This run uses the ASAP7 PDK with modified .lib files. The gates' delay, capacitance and power values were changed, so the results differ from those of the original ASAP7. The other PDK files (.lef, .gds, wire RC) are unchanged.

### src/rtl/bayer_frame_streamer.sv
`default_nettype none
// ============================================================================
// Module   : bayer_frame_streamer
// Brief    : RGB pixel stream to single-channel Bayer raw stream with frame
//            start pulse, pre-frame gap, horizontal blanking and flush rows.
//            Define BAYER_STREAMER_TESTPAT_EN to add the iTestPat generator.
// Revision : 1.0 - initial release
// ============================================================================
module bayer_frame_streamer #(
    parameter int WIDTH      = 320,
    parameter int HEIGHT     = 240,
    parameter int H_BLANK    = 16,
    parameter int PRE_FRAME  = 32,
    parameter int FLUSH_ROWS = 3,
    parameter int PIXEL_BITS = 8
) (
    input  logic                                 clk,
    input  logic                                 reset,
    input  logic                                 iStart,
    input  logic [1:0]                           iBayerMode,
`ifdef BAYER_STREAMER_TESTPAT_EN
    input  logic                                 iTestPat,
`endif
    input  logic                                 iValid,
    output logic                                 iReady,
    input  logic [PIXEL_BITS-1:0]                iR,
    input  logic [PIXEL_BITS-1:0]                iG,
    input  logic [PIXEL_BITS-1:0]                iB,
    output logic                                 oNewFrame,
    output logic                                 oValid,
    output logic [PIXEL_BITS-1:0]                oData,
    output logic [$clog2(HEIGHT+FLUSH_ROWS)-1:0] oRow,
    output logic [$clog2(WIDTH)-1:0]             oCol,
    output logic                                 oBusy,
    output logic                                 oDone
);
    localparam int ROW_W   = $clog2(HEIGHT + FLUSH_ROWS);
    localparam int ROWC_W  = ROW_W + 1;
    localparam int COL_W   = $clog2(WIDTH);
    localparam int CNT_MAX = (PRE_FRAME > H_BLANK) ? PRE_FRAME : H_BLANK;
    localparam int CNT_W   = $clog2(CNT_MAX + 1);

    localparam logic [2:0] c_st_idle   = 3'd0;
    localparam logic [2:0] c_st_pre    = 3'd1;
    localparam logic [2:0] c_st_active = 3'd2;
    localparam logic [2:0] c_st_hblank = 3'd3;
    localparam logic [2:0] c_st_flush  = 3'd4;
    localparam logic [2:0] c_st_done   = 3'd5;

    localparam logic [ROWC_W-1:0] c_height     = ROWC_W'(HEIGHT);
    localparam logic [ROWC_W-1:0] c_rows_total = ROWC_W'(HEIGHT + FLUSH_ROWS);
    localparam logic [COL_W-1:0]  c_col_last   = COL_W'(WIDTH - 1);
    localparam logic [CNT_W-1:0]  c_pre_last   = CNT_W'(PRE_FRAME - 1);
    localparam logic [CNT_W-1:0]  c_hb_last    = CNT_W'((H_BLANK > 0) ? H_BLANK - 1 : 0);
    localparam logic              c_has_hblank = (H_BLANK > 0);

    logic [2:0]            r_state;
    logic [2:0]            w_state_next;
    logic [1:0]            r_mode;
    logic [ROWC_W-1:0]     r_row;
    logic [COL_W-1:0]      r_col;
    logic [CNT_W-1:0]      r_cnt;
    logic                  r_new_frame;
    logic                  r_valid;
    logic [PIXEL_BITS-1:0] r_data;
    logic [ROW_W-1:0]      r_out_row;
    logic [COL_W-1:0]      r_out_col;
    logic                  r_busy;
    logic                  r_done;

    logic                  w_start;
    logic                  w_ready;
    logic                  w_adv;
    logic                  w_col_last;
    logic [ROWC_W-1:0]     w_row_inc;
    logic [PIXEL_BITS-1:0] w_cfa;
    logic [PIXEL_BITS-1:0] w_pat;
    logic [PIXEL_BITS-1:0] w_sample;
    logic                  w_test_pat;

    // Where a finished row (row index already advanced) leads next.
    function automatic logic [2:0] f_row_exit(input logic [ROWC_W-1:0] row_n);
        if (row_n < c_height)
            f_row_exit = c_st_active;
        else if (row_n < c_rows_total)
            f_row_exit = c_st_flush;
        else
            f_row_exit = c_st_done;
    endfunction

`ifdef BAYER_STREAMER_TESTPAT_EN
    logic r_test_pat;

    always_ff @(posedge clk) begin
        if (!reset)
            r_test_pat <= 1'b0;
        else if (w_start)
            r_test_pat <= iTestPat;
    end

    assign w_test_pat = r_test_pat;
    assign w_pat      = PIXEL_BITS'(32'(r_row) + 32'(r_col));
`else
    assign w_test_pat = 1'b0;
    assign w_pat      = '0;
`endif

    always_ff @(posedge clk) begin
        if (!reset)
            r_state <= c_st_idle;
        else
            r_state <= w_state_next;
    end

    always_comb begin
        w_state_next = r_state;
        case (r_state)
            c_st_idle:   if (iStart) w_state_next = c_st_pre;
            c_st_pre:    if (r_cnt == c_pre_last) w_state_next = c_st_active;
            c_st_active,
            c_st_flush:  if (w_adv && w_col_last)
                             w_state_next = c_has_hblank ? c_st_hblank : f_row_exit(w_row_inc);
            c_st_hblank: if (r_cnt == c_hb_last) w_state_next = f_row_exit(r_row);
            c_st_done:   w_state_next = c_st_idle;
            default:     w_state_next = c_st_idle;
        endcase
    end

    always_comb begin
        w_start    = (r_state == c_st_idle) && iStart;
        w_ready    = (r_state == c_st_active) && !w_test_pat;
        w_adv      = ((r_state == c_st_active) && (w_test_pat || iValid)) ||
                     (r_state == c_st_flush);
        w_col_last = (r_col == c_col_last);
        w_row_inc  = r_row + ROWC_W'(1);
        if (r_state == c_st_flush)
            w_sample = '0;
        else if (w_test_pat)
            w_sample = w_pat;
        else
            w_sample = w_cfa;
    end

    // CFA pick keyed on {mode, row parity, column parity}; green is the default.
    always_comb begin
        w_cfa = iG;
        case ({r_mode, r_row[0], r_col[0]})
            4'b0001, 4'b0110, 4'b1011, 4'b1100: w_cfa = iB;
            4'b0010, 4'b0101, 4'b1000, 4'b1111: w_cfa = iR;
            default:                            w_cfa = iG;
        endcase
    end

    always_ff @(posedge clk) begin
        if (!reset) begin
            r_mode      <= 2'd0;
            r_row       <= '0;
            r_col       <= '0;
            r_cnt       <= '0;
            r_new_frame <= 1'b0;
            r_valid     <= 1'b0;
            r_data      <= '0;
            r_out_row   <= '0;
            r_out_col   <= '0;
            r_busy      <= 1'b0;
            r_done      <= 1'b0;
        end else begin
            r_new_frame <= w_start;
            r_done      <= (r_state == c_st_done);
            r_valid     <= w_adv;
            if (w_start)
                r_busy <= 1'b1;
            else if (r_done)
                r_busy <= 1'b0;

            if (w_start) begin
                r_mode <= iBayerMode;
                r_row  <= '0;
                r_col  <= '0;
            end else if (w_adv) begin
                r_data    <= w_sample;
                r_out_row <= r_row[ROW_W-1:0];
                r_out_col <= r_col;
                if (w_col_last) begin
                    r_col <= '0;
                    r_row <= w_row_inc;
                end else begin
                    r_col <= r_col + COL_W'(1);
                end
            end

            // Counter restarts on every state change; only PRE and HBLANK look at it.
            if (w_state_next != r_state)
                r_cnt <= '0;
            else if ((r_state == c_st_pre) || (r_state == c_st_hblank))
                r_cnt <= r_cnt + CNT_W'(1);
        end
    end

    assign iReady    = w_ready;
    assign oNewFrame = r_new_frame;
    assign oValid    = r_valid;
    assign oData     = r_data;
    assign oRow      = r_out_row;
    assign oCol      = r_out_col;
    assign oBusy     = r_busy;
    assign oDone     = r_done;

endmodule
`default_nettype wire

### config.mk
export PLATFORM = asap7
export DESIGN_NAME = bayer_frame_streamer
export DESIGN_NICKNAME = d
export VERILOG_FILES = /design/src/rtl/bayer_frame_streamer.sv
export SDC_FILE = /design/constraint.sdc
export NUM_CORES = 1
export LEC_CHECK = 0
export BUFFER_PORTS_ARGS = -buffer_cell BUFx4_ASAP7_75t_R
export CAP_MARGIN = 10
export CORE_ASPECT_RATIO = 0.5
export CORE_UTILIZATION = 38
export CORNER = TC
export DETAILED_ROUTE_END_ITERATION = 10
export GPL_TIMING_DRIVEN = 0
export SLEW_MARGIN = 20
export SYNTH_ARGS = -nofsm -noshare
export SYNTH_HDL_FRONTEND = slang
export SYNTH_SLANG_ARGS = --single-unit
export TC_NLDM_LIB_FILES = /design/modified/asap7sc7p5t_AO_RVT_TT_nldm_211120.lib /design/modified/asap7sc7p5t_INVBUF_RVT_TT_nldm_220122.lib /design/modified/asap7sc7p5t_OA_RVT_TT_nldm_211120.lib /design/modified/asap7sc7p5t_SIMPLE_RVT_TT_nldm_211120.lib /design/modified/asap7sc7p5t_SEQ_RVT_TT_nldm_220123.lib
### constraint.sdc
# times in ps, capacitances in fF
create_clock -name clk -period 450 [get_ports clk]
set_input_delay 67.5 -clock clk [delete_from_list [all_inputs] [get_ports clk]]
set_output_delay 67.5 -clock clk [all_outputs]
set_load 0.5 [all_outputs]
### asap7_excerpts/config.mk
# Excerpt of asap7/config.mk
# The design's config.mk overrides what is set with ?=.
export DONT_USE_CELLS          = *x1p*_ASAP7* *xp*_ASAP7*
export DONT_USE_CELLS          += SDF* ICG*
export IO_PLACER_H             ?= M4
export IO_PLACER_V             ?= M5
export PLACE_DENSITY ?= 0.60
export MIN_ROUTING_LAYER       ?= M2
export MIN_CLK_ROUTING_LAYER   ?= M4
export MAX_ROUTING_LAYER       ?= M7
### asap7_excerpts/tech.lef
# Excerpt of asap7/lef/asap7_tech_1x_201209.lef
LAYER M2
  TYPE ROUTING ;
  DIRECTION HORIZONTAL ;
  WIDTH 0.018 ;
  PITCH 0.045 0.036 ;
END M2
LAYER M3
  TYPE ROUTING ;
  DIRECTION VERTICAL ;
  PITCH 0.036 ;
  WIDTH 0.018 ;
END M3
LAYER M4
  TYPE ROUTING ;
  DIRECTION HORIZONTAL ;
  PITCH 0.048 ;
  WIDTH 0.024 ;
END M4
LAYER M5
  TYPE ROUTING ;
  DIRECTION VERTICAL ;
  PITCH 0.048 ;
  WIDTH 0.024 ;
END M5
LAYER M6
  TYPE ROUTING ;
  DIRECTION HORIZONTAL ;
  PITCH 0.064 ;
  WIDTH 0.032 ;
END M6
LAYER M7
  TYPE ROUTING ;
  DIRECTION VERTICAL ;
  PITCH 0.064 ;
  WIDTH 0.032 ;
  TYPE ROUTING ;
  DIRECTION VERTICAL ;
END M7
# Excerpt of asap7/lef/asap7sc7p5t_28_R_1x_220121a.lef
SITE asap7sc7p5t
  CLASS CORE ;
  SIZE 0.054 BY 0.270 ;
END asap7sc7p5t
### asap7_excerpts/setRC.tcl
# Excerpt of asap7/setRC.tcl
# kohm/um and fF/um, for estimates until the routed wires are extracted.
set_layer_rc -layer M2 -resistance 4.62311E-02 -capacitance 1.84542E-01
set_layer_rc -layer M3 -resistance 3.63251E-02 -capacitance 1.53955E-01
set_layer_rc -layer M4 -resistance 2.03083E-02 -capacitance 1.89434E-01
set_layer_rc -layer M5 -resistance 1.93005E-02 -capacitance 1.71593E-01
set_layer_rc -layer M6 -resistance 1.18619E-02 -capacitance 1.76146E-01
set_layer_rc -layer M7 -resistance 1.25311E-02 -capacitance 1.47030E-01
set_wire_rc -signal -resistance 3.23151E-02 -capacitance 1.73323E-01
set_wire_rc -clock -resistance 5.13971E-02 -capacitance 1.44549E-01
### asap7_excerpts/modified/cells.lib
/* modified .lib (not the original values) */
/* Excerpt of the modified library that the flow read. It holds, for a selection of cell families,
   the type with the most total area after synthesis (run 1). Some cells of the worst setup path
   after synthesis (run 1) are included. Some of that path's arcs have their delay table, with only
   the index points near the path's slews and loads. Of an arc's conditions, only those that set its
   delay on the path are kept. Further tables are examples, with their first few index points only.
   Units and nominal conditions, the same in each file, are given once. Everything else is left out.
   */
/* /design/modified/asap7sc7p5t_AO_RVT_TT_nldm_211120.lib (modified) */
library (asap7sc7p5t_AO_RVT_TT_nldm_211120) {
  delay_model : table_lookup;
  capacitive_load_unit (1,ff);
  leakage_power_unit : "1pW";
  time_unit : "1ps";
  voltage_unit : "1V";
  nom_voltage : 0.7;
  lu_table_template (delay_template_7x7_x1) {
    variable_1 : input_net_transition;
    variable_2 : total_output_net_capacitance;
  }
  cell (AO21x1_ASAP7_75t_R) {
    area : 0.08748;
    leakage_power () {
      value : 129.826;
    }
    pin (Y) {
      direction : output;
      function : "(A1 * A2) + (B)";
      max_capacitance : 46.08;
    }
    pin (A1) {
      direction : input;
      capacitance : 0.494862;
      rise_capacitance : 0.494862;
      fall_capacitance : 0.487256;
    }
    pin (A2) {
      direction : input;
      capacitance : 0.507318;
      rise_capacitance : 0.507318;
      fall_capacitance : 0.506953;
    }
    pin (B) {
      direction : input;
      capacitance : 0.507956;
      rise_capacitance : 0.502414;
      fall_capacitance : 0.507956;
    }
  }
  cell (AO221x1_ASAP7_75t_R) {
    area : 0.1458;
    pin (Y) {
      direction : output;
      function : "(A1 * A2) + (B1 * B2) + (C)";
      max_capacitance : 46.08;
      timing () {
        related_pin : "C";
        timing_sense : positive_unate;
        timing_type : combinational;
        when : "(A1 * !A2 * !B1 * !B2)";
        cell_rise (delay_template_7x7_x1) {
          index_1 ("10, 20");
          index_2 ("0.72, 1.44, 2.88");
          values ( \
            "24.2286, 28.252, 35.6483", \
            "28.3966, 32.3996, 39.7917" \
          );
        }
      }
    }
    pin (A1) {
      direction : input;
      capacitance : 0.42;
      rise_capacitance : 0.41378;
      fall_capacitance : 0.42;
    }
    pin (A2) {
      direction : input;
      capacitance : 0.389469;
      rise_capacitance : 0.387499;
      fall_capacitance : 0.389469;
    }
    pin (B1) {
      direction : input;
      capacitance : 0.460874;
      rise_capacitance : 0.460704;
      fall_capacitance : 0.460874;
    }
    pin (B2) {
      direction : input;
      capacitance : 0.431609;
      rise_capacitance : 0.431609;
      fall_capacitance : 0.42667;
    }
    pin (C) {
      direction : input;
      capacitance : 0.428676;
      rise_capacitance : 0.422974;
      fall_capacitance : 0.428676;
    }
  }
}
/* /design/modified/asap7sc7p5t_INVBUF_RVT_TT_nldm_220122.lib (modified) */
library (asap7sc7p5t_INVBUF_RVT_TT_nldm_211120) {
  lu_table_template (delay_template_7x7_x1) {
    variable_1 : input_net_transition;
    variable_2 : total_output_net_capacitance;
  }
  power_lut_template (power_template_7x7_x1) {
    variable_1 : input_transition_time;
    variable_2 : total_output_net_capacitance;
  }
  cell (BUFx2_ASAP7_75t_R) {
    area : 0.0729;
    leakage_power () {
      value : 184.175;
    }
    pin (Y) {
      direction : output;
      function : "A";
      max_capacitance : 92.16;
      timing () {
        related_pin : "A";
        timing_sense : positive_unate;
        timing_type : combinational;
        cell_rise (delay_template_7x7_x1) {
          index_1 ("10, 20, 40");
          index_2 ("1.44, 2.88, 5.76, 11.52, 23.04");
          values ( \
            "23.294, 27.3347, 34.9085, 49.0627, 77.1434", \
            "27.3155, 31.3834, 38.7882, 52.9391, 81.0778", \
            "33.9838, 38.1792, 45.6612, 59.8726, 87.9391" \
          );
        }
      }
      internal_power () {
        related_pin : "A";
        rise_power (power_template_7x7_x1) {
          index_1 ("5, 10");
          index_2 ("1.44, 2.88, 5.76");
          values ( \
            "0.19291, 0.202135, 0.210466", \
            "0.188864, 0.197324, 0.206757" \
          );
        }
      }
    }
    pin (A) {
      direction : input;
      capacitance : 0.544965;
      rise_capacitance : 0.544965;
      fall_capacitance : 0.544915;
    }
  }
  cell (INVx1_ASAP7_75t_R) {
    area : 0.04374;
    leakage_power () {
      value : 34.2764;
    }
    pin (Y) {
      direction : output;
      function : "!A";
      max_capacitance : 46.08;
      timing () {
        related_pin : "A";
        timing_sense : negative_unate;
        timing_type : combinational;
        cell_rise (delay_template_7x7_x1) {
          index_1 ("80, 160");
          index_2 ("2.88, 5.76, 11.52");
          values ( \
            "40.2903, 56.4924, 81.0713", \
            "55.1834, 77.7616, 110.344" \
          );
        }
      }
    }
    pin (A) {
      direction : input;
      capacitance : 0.60133;
      rise_capacitance : 0.60133;
      fall_capacitance : 0.601058;
    }
  }
}
/* /design/modified/asap7sc7p5t_OA_RVT_TT_nldm_211120.lib (modified) */
library (asap7sc7p5t_OA_RVT_TT_nldm_211120) {
  lu_table_template (delay_template_7x7_x1) {
    variable_1 : input_net_transition;
    variable_2 : total_output_net_capacitance;
  }
  cell (OA211x2_ASAP7_75t_R) {
    area : 0.11664;
    leakage_power () {
      value : 158.446;
    }
    pin (Y) {
      direction : output;
      function : "(A1 * B * C) + (A2 * B * C)";
      max_capacitance : 92.16;
      timing () {
        related_pin : "A1";
        timing_sense : positive_unate;
        timing_type : combinational;
        cell_rise (delay_template_7x7_x1) {
          index_1 ("5, 10");
          index_2 ("1.44, 2.88");
          values ( \
            "32.822, 38.0454", \
            "34.5799, 39.81" \
          );
        }
      }
    }
    pin (A1) {
      direction : input;
      capacitance : 0.395355;
      rise_capacitance : 0.39133;
      fall_capacitance : 0.395355;
    }
    pin (A2) {
      direction : input;
      capacitance : 0.418695;
      rise_capacitance : 0.418487;
      fall_capacitance : 0.418695;
    }
    pin (B) {
      direction : input;
      capacitance : 0.318988;
      rise_capacitance : 0.318988;
      fall_capacitance : 0.313915;
    }
    pin (C) {
      direction : input;
      capacitance : 0.327608;
      rise_capacitance : 0.327608;
      fall_capacitance : 0.320643;
    }
  }
}
/* /design/modified/asap7sc7p5t_SIMPLE_RVT_TT_nldm_211120.lib (modified) */
library (asap7sc7p5t_SIMPLE_RVT_TT_nldm_211120) {
  lu_table_template (delay_template_7x7_x1) {
    variable_1 : input_net_transition;
    variable_2 : total_output_net_capacitance;
  }
  power_lut_template (power_template_7x7_x1) {
    variable_1 : input_transition_time;
    variable_2 : total_output_net_capacitance;
  }
  cell (AND2x2_ASAP7_75t_R) {
    area : 0.08748;
    leakage_power () {
      value : 211.198;
    }
    pin (Y) {
      direction : output;
      function : "(A * B)";
      max_capacitance : 92.16;
    }
    pin (A) {
      direction : input;
      capacitance : 0.526825;
      rise_capacitance : 0.526825;
      fall_capacitance : 0.512412;
    }
    pin (B) {
      direction : input;
      capacitance : 0.573691;
      rise_capacitance : 0.573367;
      fall_capacitance : 0.573691;
    }
  }
  cell (AND4x1_ASAP7_75t_R) {
    area : 0.10206;
    pin (Y) {
      direction : output;
      function : "(A * B * C * D)";
      max_capacitance : 46.08;
      timing () {
        related_pin : "B";
        timing_sense : positive_unate;
        timing_type : combinational;
        cell_rise (delay_template_7x7_x1) {
          index_1 ("20, 40, 80, 160");
          index_2 ("0.72, 1.44");
          values ( \
            "45.9315, 52.0246", \
            "52.384, 58.5489", \
            "61.8006, 68.1107", \
            "75.2078, 81.7611" \
          );
        }
      }
    }
    pin (A) {
      direction : input;
      capacitance : 0.648136;
      rise_capacitance : 0.646875;
      fall_capacitance : 0.648136;
    }
    pin (B) {
      direction : input;
      capacitance : 0.602248;
      rise_capacitance : 0.602248;
      fall_capacitance : 0.589874;
    }
    pin (C) {
      direction : input;
      capacitance : 0.598741;
      rise_capacitance : 0.598741;
      fall_capacitance : 0.584338;
    }
    pin (D) {
      direction : input;
      capacitance : 0.618879;
      rise_capacitance : 0.618879;
      fall_capacitance : 0.604734;
    }
  }
  cell (NAND2x1_ASAP7_75t_R) {
    area : 0.08748;
    leakage_power () {
      value : 85.7614;
    }
    pin (Y) {
      direction : output;
      function : "(!A) + (!B)";
      max_capacitance : 46.08;
      timing () {
        related_pin : "A";
        timing_sense : negative_unate;
        timing_type : combinational;
        cell_rise (delay_template_7x7_x1) {
          index_1 ("5, 10, 20");
          index_2 ("0.72, 1.44, 2.88");
          values ( \
            "19.924, 25.6153, 36.7158", \
            "23.2176, 29.0957, 40.1591", \
            "30.2413, 36.0086, 47.2092" \
          );
        }
      }
    }
    pin (A) {
      direction : input;
      capacitance : 0.792146;
      rise_capacitance : 0.792146;
      fall_capacitance : 0.763177;
    }
    pin (B) {
      direction : input;
      capacitance : 0.792265;
      rise_capacitance : 0.791074;
      fall_capacitance : 0.792265;
    }
  }
  cell (NOR2x1_ASAP7_75t_R) {
    area : 0.08748;
    leakage_power () {
      value : 74.6771;
    }
    pin (Y) {
      direction : output;
      function : "(!A * !B)";
      max_capacitance : 46.08;
      timing () {
        related_pin : "A";
        timing_sense : negative_unate;
        timing_type : combinational;
        cell_rise (delay_template_7x7_x1) {
          index_1 ("5, 10, 20");
          index_2 ("0.72, 1.44, 2.88");
          values ( \
            "18.5173, 24.1151, 35.1427", \
            "21.5173, 27.1592, 38.2442", \
            "26.2803, 32.5584, 43.7028" \
          );
        }
      }
    }
    pin (A) {
      direction : input;
      capacitance : 0.951292;
      rise_capacitance : 0.915556;
      fall_capacitance : 0.951292;
    }
    pin (B) {
      direction : input;
      capacitance : 0.966321;
      rise_capacitance : 0.966321;
      fall_capacitance : 0.963974;
    }
  }
  cell (OR3x1_ASAP7_75t_R) {
    area : 0.08748;
    leakage_power () {
      value : 100.762;
    }
    pin (Y) {
      direction : output;
      function : "(A) + (B) + (C)";
      max_capacitance : 46.08;
      timing () {
        related_pin : "A";
        timing_sense : positive_unate;
        timing_type : combinational;
        cell_rise (delay_template_7x7_x1) {
          index_1 ("5, 10");
          index_2 ("0.72, 1.44, 2.88");
          values ( \
            "15.8326, 19.4743, 26.395", \
            "17.8267, 21.4615, 28.3932" \
          );
        }
      }
      internal_power () {
        related_pin : "C";
        rise_power (power_template_7x7_x1) {
          index_1 ("5, 10");
          index_2 ("0.72, 1.44");
          values ( \
            "0.0985304, 0.102653", \
            "0.0948975, 0.0989434" \
          );
        }
      }
    }
    pin (A) {
      direction : input;
      capacitance : 0.609254;
      rise_capacitance : 0.609254;
      fall_capacitance : 0.607094;
    }
    pin (B) {
      direction : input;
      capacitance : 0.569654;
      rise_capacitance : 0.557995;
      fall_capacitance : 0.569654;
    }
    pin (C) {
      direction : input;
      capacitance : 0.569948;
      rise_capacitance : 0.557202;
      fall_capacitance : 0.569948;
    }
  }
  cell (XNOR2x2_ASAP7_75t_R) {
    area : 0.16038;
    leakage_power () {
      value : 224.71;
    }
    pin (Y) {
      direction : output;
      function : "(A * B) + (!A * !B)";
      max_capacitance : 92.16;
      timing () {
        related_pin : "A";
        timing_sense : positive_unate;
        timing_type : combinational;
        when : "B";
        cell_rise (delay_template_7x7_x1) {
          index_1 ("5, 10");
          index_2 ("1.44, 2.88");
          values ( \
            "29.0473, 33.9495", \
            "30.5789, 35.4804" \
          );
        }
      }
    }
    pin (A) {
      direction : input;
      capacitance : 0.865663;
      rise_capacitance : 0.86187;
      fall_capacitance : 0.865663;
    }
    pin (B) {
      direction : input;
      capacitance : 0.83691;
      rise_capacitance : 0.83691;
      fall_capacitance : 0.743835;
    }
  }
}
/* /design/modified/asap7sc7p5t_SEQ_RVT_TT_nldm_220123.lib (modified) */
library (asap7sc7p5t_SEQ_RVT_TT_nldm_220123) {
  lu_table_template (delay_template_7x7) {
    variable_1 : input_net_transition;
    variable_2 : total_output_net_capacitance;
  }
  power_lut_template (passive_power_template_7x1) {
    variable_1 : input_transition_time;
  }
  cell (DFFHQNx1_ASAP7_75t_R) {
    area : 0.2916;
    leakage_power () {
      value : 209.061;
    }
    pin (QN) {
      direction : output;
      function : "IQN";
      max_capacitance : 46.08;
      timing () {
        related_pin : "CLK";
        timing_sense : non_unate;
        timing_type : rising_edge;
        cell_fall (delay_template_7x7) {
          index_1 ("5, 10, 20");
          index_2 ("2.88, 5.76, 11.52");
          values ( \
            "101.975, 123.472, 159.165", \
            "104.982, 126.48, 162.164", \
            "110.641, 132.144, 167.841" \
          );
        }
      }
    }
    pin (CLK) {
      direction : input;
      capacitance : 0.507968;
      rise_capacitance : 0.50768;
      fall_capacitance : 0.507968;
      internal_power () {
        when : "(!D * !QN)";
        fall_power (passive_power_template_7x1) {
          index_1 ("5, 10");
          values ( \
            "0.70582, 0.701598" \
          );
        }
      }
    }
    pin (D) {
      direction : input;
      capacitance : 0.59794;
      rise_capacitance : 0.59794;
      fall_capacitance : 0.594605;
    }
    ff (IQN,IQNN) {
      clocked_on : "CLK";
      next_state : "!D";
    }
  }
}
Results with the modified .lib:
# Use of the excerpt's cells after synthesis (run 1)
# synth_cell_usage
lib_cell	count	area_um2
DFFHQNx1	58	16.913
BUFx2	39	2.843
OR3x1	31	2.712
AO21x1	30	2.624
OA211x2	22	2.566
INVx1	56	2.449
AND2x2	27	2.362
XNOR2x2	8	1.283
AO221x1	7	1.021
NOR2x1	9	0.787
AND4x1	5	0.510
NAND2x1	2	0.175
types not in the excerpt (22)	85	9.769
all cells	379	46.014

# Slew, load and delay along the worst setup path after synthesis (run 1)
# OpenSTA, ideal clock, no wires.
# synth_path_start
path_type	register to register
launch_clock_arrival_ps	0.0
# synth_path_arcs
lib_cell	arc	edges	input_slew_ps	load_cap_fF	arc_delay_ps	t_out_ps
DFFHQNx1	CLK to QN	rise to fall	0.0	5.65	119.6	119.6
INVx1	A to Y	fall to rise	90.7	3.38	45.2	164.8
AND4x1	B to Y	rise to rise	53.1	0.54	54.0	218.8
BUFx2	A to Y	rise to rise	20.5	5.89	39.3	258.1
BUFx2	A to Y	rise to rise	36.4	5.66	44.2	302.2
AND3x1	B to Y	rise to rise	35.6	0.42	40.9	343.1
AO221x1	C to Y	rise to rise	16.0	0.54	25.8	368.9
BUFx2	A to Y	rise to rise	15.7	0.60	23.2	392.1
# synth_path_end
t_arrival_ps	392.1
required_time_ps	418.4
slack_ps	26.3

Results with the modified .lib:
==> results of run 1 <==
[cells in the mapped netlist, types with 2 or more instances]
library cell,n
AO21x1,30
OA211x2,22
AND3x1,18
AND5x1,6
AOI21x1,3
AO22x1,8
OR2x2,5
AND4x1,5
AND2x2,27
AND4x2,4
OR4x1,8
NOR2x1,9
OA21x2,3
DFFHQNx1,58
NAND2x1,2
AO221x1,7
OAI21x1,9
BUFx3,3
INVx1,56
XOR2x2,3
XNOR2x2,8
BUFx2,39
NOR2x2,3
AOI211x1,2
OR3x1,31
AO211x2,2
[cell type report]
| type | instances | area (µm²) | share of cell area (%) |
|---|---|---|---|
| clock inverters | 2 | 0.160 | 0.288 |
| well taps | 56 | 1.63 | 2.94 |
| multi-input cells | 222 | 23.4 | 42.1 |
| repair buffers | 62 | 6.40 | 11.5 |
| clock buffers | 14 | 1.37 | 2.47 |
| plain buffers | 43 | 3.25 | 5.85 |
| flip-flops and latches | 58 | 16.9 | 30.4 |
| inverters | 56 | 2.45 | 4.41 |
[kinds of logic after synthesis]
kind of cell,share of synthesized area [%]
xor gates and xnor gates,3.83
DFF,36.8
buffers and inverters,12.4
AOI/OAI and AO/OA,21.5
and+or+nand+nor,25.5
[worst paths after layout]
check / cells past startpoint / to / startpoint
setup / recovery: 6 / r_col[0] / r_state[0]
hold / removal: 2 / oData[7] / iG[7]
setup reg to reg: 6 / r_col[0] / r_state[0]
hold reg to reg: 1 / r_row[3] / r_row[3]
[stage by stage]
stage	power [mW]	hold slack (ps)
2_1_floorplan	0.225	74.2
3_3_place_gp	0.237	102
4_1_cts	0.349	13.0
5_1_grt	0.356	9.48
3_5_place_dp	0.237	102
6_report	0.346	15.5
[metal layers]
layer	vias to the layer above	wire length [µm]
M7	-	0
M6	0	0
M5	0	42
M4	48	68
M3	157	412
M2	1900	429
M1	1432	-
[timing repair]
action,4_1_cts,5_1_grt
setup buffers,3,0
endpoints found under the setup margin,12,0
gates resized for setup,1,0
[power by group through the flow]
stage                     Sequential [mW]  Clock [mW]  Combinational (mW)
after floorplan                     0.198           0              0.0274
after global placement              0.198           0              0.0388
after detailed placement            0.198           0              0.0390
after CTS                           0.190       0.120              0.0390
after global routing                0.190       0.125              0.0406
final                               0.190       0.118              0.0389
[worst max-delay path, cell delays in order, from the launching register on]
cell and delay [ps]:
DFFHQNx1 120, INVx1 42, OR4x1 77, AND2x2 54
BUFx2 41, XNOR2x2 47, AND2x2 30
[registers in the layout (all words and copies together) (netlist names)]
signal / cells
r_mode: 2
oCol: 9
oNewFrame: 1
oValid: 1
oRow: 8
oBusy: 1
r_state: 3
oData: 8
r_cnt: 6
oDone: 1
r_col: 9
r_row: 9
==> impl_metrics.csv, run 1 <==
group,metric,value,unit
yosys,asyncSetResetFlopFracSynth,0,%
layout,fin_cells,513,
layout,proportion_of_layout_cells_with_a_drive_suffix_above_1,44.4,%
layout,area_growth_syn_to_layout,20.8,%
setup_path,critPathCaptureType,"flip-flop",
floorplanning,floorplan.die_area,172,µm²
yosys,synth_sequential_area_ratio,36.8,%
global_route,grt.overflow.total,0,
floorplanning,core-area,117,µm²
pwr,combinational_group_share_of_total_power,11.2,%
clocking,numCtsBuffers,9,
timing,setup_violations,0,
clocking,cts_tree,"built",
global_route,use_m4,2.60,%
timing,final.setup.worst_slack,17.5,ps
timing,clock-skew-final,4.36,ps
floorplanning,pin_count,60,
job,maxCapViolCount,0,
pwr,power_density,6230,nW/µm²
setup_path,critical_path_class,"reg2reg",
global_route,grt_pass1_vias,3190,
timing,rsz_0062_raised_after_global_routing,"no",
clocking,numClockSinks,58,
placement,placed_standard_cell_area,53.7,µm²
clocking,clockRootBuffer,"BUFx4",
timing,post-route-min-period,432,ps
clocking,clk_pin_slew,26,ps
timing,total_count_of_hold_check_failures_in_the_final_report,0,
timing,timing.setup.tns,0,ps
floorplanning,start_util,39.3,%
yosys,synth.ff_latch_count,58,
yosys,yosysWarnings,1,
pwr,switching_share,21.3,%
placement,place_hpwl,717,µm
drt,first_pass_iters,3,
timing,final_min_period_over_clock_period,96.1,%
drt,route.vias.total,3537,
layout,layout.nets,482,
timing,timing_max_transition_violations_final,0,
setup_path,worst-r2r-setup-slack,18,ps
yosys,synthesis.area,46.0,µm²
outcome,outcome,"completed",
pwr,max-vdd-ir-drop,1580,µV
clocking,worst_skew_pair.late_latency,78,ps
layout,mostFrequentLayoutCells,"68 x BUFx4, 57 x DFFHQNx1, 56 x INVx1",
layout,finalInstanceArea,55.6,µm²
pwr,power.sequential.fraction,54.8,%
yosys,dominantRegCellSynth,"DFFHQNx1",
timing,worst_slew_margin_relative_to_its_limit,64.8,%
placement,place.detailed.instances,494,
clocking,number_of_hold_buffers_added_after_cts,0,
pwr,clock_power_share,34.0,%
timing,worst-slew-pin-transition,113,ps
floorplanning,die_w,17.6,µm
layout,mostFrequentLayoutCell,"BUFx4",
yosys,yosys.area.top_type,"DFFHQNx1",
drt,routed_via_density,6.89,
global_route,grt_max_degree,11,
yosys,syn-num-nets,409,
clocking,cts_buffer_depth,2,
drt,totalWireLength,952,µm
layout,finish.utilization,47.4,%
yosys,ys_types,34,
setup_path,arrival,491,ps
yosys,synthCells,379,
yosys,yosysTopAreaCellShare,36.8,%
layout,fillCellCount,662,
drt,post-route-drc-count,0,
global_route,grt_use_m2,16.9,%
floorplanning,die_h,9.78,µm
pwr,p_leak,66.3,nW
placement,port_buffers,59,
global_route,top_usage_layer,"M2",
pwr,power.internal,0.272,mW
global_route,grt_first_pass_wirelength,1510,µm
pwr,p_sw,0.0736,mW
placement,pre_cts_slack,-10.2,ps
placement,gp_congestion,0.544,
timing,max_freq,2310,MHz
layout,diode_insertion_count_for_antenna_repair,0,
yosys,syn_area_per_cell,0.121,µm²
global_route,global_route.usage.total,6.99,%
setup_path,worst_ep_required_time,509,ps
drt,ant_nets,0,
yosys,netlist_top_cells_area,"DFFHQNx1 37%, BUFx2 6.2%, OR3x1 5.9%",
drt,routedWlPerCell,1.86,µm
clocking,clock_tree.htree_level_count,3,
setup_path,critical_path_peak_fanout,10,
setup_path,critical_path.startpoint_type,"flip-flop",
drt,dr.first_iter.drc_count,107,
floorplanning,placement_rows,28,
global_route,globalRoutem3Util,12.3,%
worst_hold_path,worst_hold_path_type,"in2reg",
(Power assumes the default switching activity.)
==> run 2, diff against run 1 <==
Settings changed: CORE_ASPECT_RATIO 0.5 to unset, CTS_BUF_LIST set to BUFx4_ASAP7_75t_R, RECOVER_POWER set to 50.
Results with the modified .lib:
==> impl_metrics.csv, run 2 (synthesis gave the netlist of run 1 again) <==
group,metric,value,unit
outcome,outcome,"completed",
clocking,numClockSinks,58,
setup_path,timing.critical_path.cells,"OR3x1 -> OR4x1 -> NOR2x2 -> OA21x2 -> AND5x1",
clocking,numCtsBuffers,9,
setup_path,cpPeakStageDelay,114,ps
setup_path,arrival,489,ps
floorplanning,placement_rows,40,
worst_hold_path,worst_hold_path_type,"in2reg",
timing,timing.setup.tns,0,ps
setup_path,worst_ep_required_time,505,ps
global_route,global_route.usage.total,6.96,%
pwr,p_leak,65.4,nW
placement,gp_congestion,0.518,
drt,routed_via_density,6.49,
timing,whs,18.4,ps
layout,diode_insertion_count_for_antenna_repair,0,
global_route,grt_first_pass_wirelength,1490,µm
clocking,clockRootBuffer,"BUFx4",
clocking,cts_tree,"built",
timing,clock-skew-final,4.48,ps
pwr,power_density,6080,nW/µm²
drt,post-route-drc-count,0,
timing,worst-slew-pin-transition,111,ps
drt,dr.first_iter.drc_count,125,
global_route,grt_max_degree,11,
layout,mostFrequentLayoutCells,"70 x BUFx4, 57 x DFFHQNx1, 56 x INVx1",
timing,total_count_of_hold_check_failures_in_the_final_report,0,
setup_path,crit_slowest_cell,"DFFHQNx1",
setup_path,critical_path_peak_fanout,7,
drt,routedWlPerCell,1.75,µm
setup_path,critPathCaptureType,"flip-flop",
placement,port_buffers,59,
pwr,max-vdd-ir-drop,3180,µV
floorplanning,pin_count,60,
layout,mostFrequentLayoutCell,"BUFx4",
clocking,worst_skew_pair.late_latency,78,ps
floorplanning,floorplan.die_area,169,µm²
clocking,cts_buffer_depth,2,
drt,ant_nets,0,
global_route,grt.overflow.total,0,
drt,totalWireLength,938,µm
timing,setup_violations,0,
timing,post-route-min-period,434,ps
drt,detailroute.wirelength.m3,463,µm
floorplanning,die_h,13.0,µm
setup_path,critical_path.startpoint_type,"flip-flop",
drt,first_pass_iters,4,
job,maxCapViolCount,0,
floorplanning,start_util,38.9,%
placement,place_hpwl,719,µm
timing,worst_slew_margin_relative_to_its_limit,65.2,%
layout,area_growth_syn_to_layout,21.7,%
drt,m4WireLength,53,µm
clocking,clk_pin_slew,25,ps
timing,final_min_period_over_clock_period,96.4,%
drt,routedLengthm2,365,µm
drt,route.vias.total,3485,
floorplanning,die_w,13.0,µm
global_route,grt_pass1_vias,3289,
setup_path,critical_path_class,"reg2reg",
clocking,clock_tree.htree_level_count,3,
pwr,total_power,0.341,mW
timing,max_freq,2300,MHz
layout,layout.nets,482,
timing,rsz_0062_raised_after_global_routing,"no",
timing,timing_max_transition_violations_final,0,
floorplanning,core-area,118,µm²
layout,proportion_of_layout_cells_with_a_drive_suffix_above_1,44.0,%
-- run 2: final cells by class --
class	instances	area, µm²
inverter	56	2.45
tap	80	2.33
sequential	58	16.9
clock buffer	11	1.12
clock inverter	5	0.321
multi-input combinational	222	23.3
buffer	43	3.25
fill	650	62.4
timing repair buffer	62	6.27
-- run 2: what timing repair did --
action	4_1_cts	5_1_grt
gates resized for setup	1	0
setup buffers	0	3
setup endpoints to repair	13	15
hold buffers	0	0
pin swaps	0	1
-- run 2: worst paths after layout --
| kind | start | end | slack, ps | depth (start not counted) |
|---|---|---|---|---|
| max | r_col[2] | r_cnt[4] | 16 | 5 |
| min | iG[7] | oData[7] | 18 | 2 |
| max reg2reg | r_col[2] | r_cnt[4] | 16 | 5 |
| min reg2reg | r_row[3] | r_row[3] | 105 | 1 |
-- run 2: power breakdown --
group / switching (mW) / internal (mW) / leakage, nW
Clock: 0.0582 / 0.0538 / 1.98
Sequential: 0.00132 / 0.188 / 11.6
Combinational: 0.0137 / 0.0252 / 51.8
-- run 2: layer usage --
layer  vias up  track usage (%)  share of wire (%)
M7           -                0                  0
M6           0                0                  0
M5           0             3.76                5.9
M4          58             2.15                5.7
M3         153             14.1                 49
M2        1842             14.1                 39
M1        1432                -                  -
-- run 2: metrics by stage --
stage | utilization [%] | worst slack [ps] | instances | area [µm²]
final | 47.3 | 16.1 | 537 | 56.0
after global routing | 47.3 | 8.17 | 537 | 56.0
after CTS | 47.2 | 2.10 | 534 | 55.8
after detailed placement | 45.9 | -7.67 | 518 | 54.4
after global placement | 45.9 | -8.50 | 518 | 54.4
after floorplan | - | 26.3 | 379 | 46.0
-- run 2: worst max-delay path: cells and delay by family (launching register included) --
| kind | cells | cell delay (ps) |
|---|---|---|
| AO/OA/AOI/OAI | 1 | 57 |
| flip-flops | 1 | 114 |
| AND/OR/NAND/NOR | 4 | 237 |
==> run 3, diff against run 2 <==
--- a/config.mk
+++ b/config.mk
@@ -6,4 +6,5 @@
 export NUM_CORES = 1
 export LEC_CHECK = 0
+export ABC_AREA = 1
 export BUFFER_PORTS_ARGS = -buffer_cell BUFx4_ASAP7_75t_R
 export CAP_MARGIN = 10
==> constraint.sdc (replaced) <==
# times in ps, capacitances in fF
create_clock -name clk -period 450 [get_ports clk]
set_input_delay 67.5 -clock clk [delete_from_list [all_inputs] [get_ports clk]]
set_output_delay 67.5 -clock clk [all_outputs]
set_load 5 [all_outputs]
Results with the modified .lib:
==> impl_metrics.csv, run 3 <==
group,metric,value,unit
yosys,yosys.area.top_type,"DFFHQNx1",
yosys,syn-num-nets,410,
floorplanning,floorplan.die_area,168,µm²
timing,final.setup.worst_slack,12.7,ps
timing,whs,17.1,ps
timing,worst_slew_margin_relative_to_its_limit,70.9,%
placement,pre_cts_slack,-11.6,ps
clocking,clockRootBuffer,"BUFx4",
yosys,yosysWarnings,1,
job,maxCapViolCount,0,
drt,ant_nets,0,
floorplanning,die_h,12.9,µm
timing,max_freq,2290,MHz
clocking,numCtsBuffers,9,
pwr,p_leak,58.9,nW
yosys,yosysTopAreaCellShare,37.1,%
yosys,netlist_top_cells_area,"DFFHQNx1 37%, OA21x2 8.3%, INVx1 8.2%",
drt,totalWireLength,906,µm
timing,timing.setup.tns,0,ps
global_route,grt.overflow.total,0,
layout,fillCellCount,668,
drt,first_pass_iters,4,
global_route,global_route.usage.total,7.08,%
drt,dr.first_iter.drc_count,35,
timing,total_count_of_hold_check_failures_in_the_final_report,0,
setup_path,critical_path.startpoint_type,"flip-flop",
pwr,power_density,5950,nW/µm²
layout,proportion_of_layout_cells_with_a_drive_suffix_above_1,36.8,%
global_route,grt_max_degree,11,
setup_path,ff2ff_path_depth,7,
yosys,synth_sequential_area_ratio,37.1,%
placement,port_buffers,59,
outcome,outcome,"completed",
drt,post-route-drc-count,0,
floorplanning,placement_rows,40,
setup_path,timing.critical_path.cells,"NAND2x2 -> NOR2x2 -> NOR2x2 -> OAI21x1 -> AOI21x1 -> OAI21x1 -> AOI211x1",
timing,clock-skew-final,4.54,ps
setup_path,crit_slowest_cell,"DFFHQNx2",
setup_path,arrival,491,ps
pwr,max-vdd-ir-drop,2100,µV
floorplanning,die_w,12.9,µm
yosys,synthesis.area,45.6,µm²
worst_hold_path,worst_hold_path_type,"in2reg",
yosys,synthCells,380,
timing,worst-slew-pin-transition,93.0,ps
placement,place_hpwl,708,µm
layout,mostFrequentLayoutCell,"INVx1",
floorplanning,core-area,118,µm²
clocking,number_of_hold_buffers_added_after_cts,0,
layout,diode_insertion_count_for_antenna_repair,0,
timing,setup_violations,0,
setup_path,critical_path_peak_fanout,6,
drt,routed_via_density,6.00,
clocking,worst_skew_pair.late_latency,78,ps
setup_path,cpPeakStageDelay,139,ps
clocking,clock_tree.htree_level_count,3,
yosys,synth.most_common_cell,"INVx1",
clocking,numClockSinks,58,
drt,route.vias.total,3282,
clocking,cts_tree,"built",
placement,gp_congestion,0.547,
floorplanning,pin_count,60,
timing,final_min_period_over_clock_period,97.2,%
yosys,synth.cells.most_frequent,"85 x INVx1, 58 x DFFHQNx1, 37 x OA21x2, 26 x NAND2x1, 23 x AO21x1",
setup_path,worst_ep_required_time,503,ps
drt,routedWlPerCell,1.66,µm
layout,finish.utilization,48.0,%
layout,layout.nets,493,
setup_path,critPathCaptureType,"flip-flop",
yosys,asyncSetResetFlopFracSynth,0,%
timing,timing_max_transition_violations_final,0,
layout,area_growth_syn_to_layout,24.2,%
yosys,ys_types,28,
worst_hold_path,min_path_cells,2,
timing,rsz_0062_raised_after_global_routing,"yes",
clocking,cts_buffer_depth,2,
layout,mostFrequentLayoutCells,"84 x INVx1, 69 x BUFx4, 57 x DFFHQNx1",
yosys,dominantRegCellSynth,"DFFHQNx1",
setup_path,critical_path_class,"reg2reg",
clocking,clk_pin_slew,26,ps
timing,post-route-min-period,437,ps
yosys,syn_area_per_cell,0.120,µm²
floorplanning,start_util,38.7,%
global_route,grt_first_pass_wirelength,1500,µm
yosys,synth.ff_latch_count,58,
setup_path,worst-r2r-setup-slack,13,ps
global_route,grt_pass1_vias,3282,
## run 3: power breakdown
| part | switching (mW) | internal (mW) | total (mW) |
|---|---|---|---|
| Sequential | 0.00104 | 0.188 | 0.189 |
| Combinational | 0.0163 | 0.0214 | 0.0377 |
| Clock | 0.0593 | 0.0501 | 0.109 |
| Total | 0.0766 | 0.260 | 0.336 |
## run 3: final cells by class
class | instances | area (µm²) | share of cell area, %
Tap cell | 80 | 2.33 | 4.12
Inverter | 88 | 3.92 | 6.93
Buffer | 14 | 1.05 | 1.85
Sequential cell | 58 | 16.9 | 29.9
Clock buffer | 10 | 1.02 | 1.80
Multi-Input combinational cell | 220 | 23.9 | 42.1
Clock inverter | 5 | 0.335 | 0.592
Timing Repair Buffer | 72 | 7.16 | 12.6
## run 3: worst paths after layout
check                                    from   endpoint
worst min register to register        oRow[2]    oRow[2]
worst max-delay path               r_state[2]   r_cnt[3]
worst min-delay path            iBayerMode[1]  r_mode[1]
worst max register to register     r_state[2]   r_cnt[3]
## run 3: cell families after synthesis
group,synth area share (%)
AOI/OAI and AO/OA,30.6
buffers and inverters,10.9
DFF,37.1
and+or+nand+nor,18.6
xor gates and xnor gates,2.82
## run 3: layer usage
layer  global-route usage (%)  share of wire [%]  wire, µm  up-vias
M4                       3.97                9.9        90       33
M6                          0                  0         0        0
M2                       14.7                 40       364     1717
M7                          0                  0         0        -
M5                       2.99                3.2        29        0
M3                       13.3                 47       422      131
M1                          -                  -         -     1401
## run 3: stage by stage
step,area (µm²),total power [mW],std cells
after detailed placement,53.9,0.233,519
after CTS,55.8,0.337,539
after floorplan,45.6,0.222,380
final,56.6,0.336,547
after global routing,56.6,0.346,547
after global placement,53.9,0.233,519
## run 3: what timing repair did
action | CTS | global route
setup buffers | 5 | 8
cloned | 0 | 0
setup endpoints to repair | 17 | 9
pin swaps | 2 | 1
gates resized for setup | 3 | 2
## run 3: critical path, delay by kind of cell, from the launching register on
kind             cells  cell delay [ps]
AND/OR/NAND/NOR      3              146
flip-flops           1              139
AO/OA/AOI/OAI        4              125
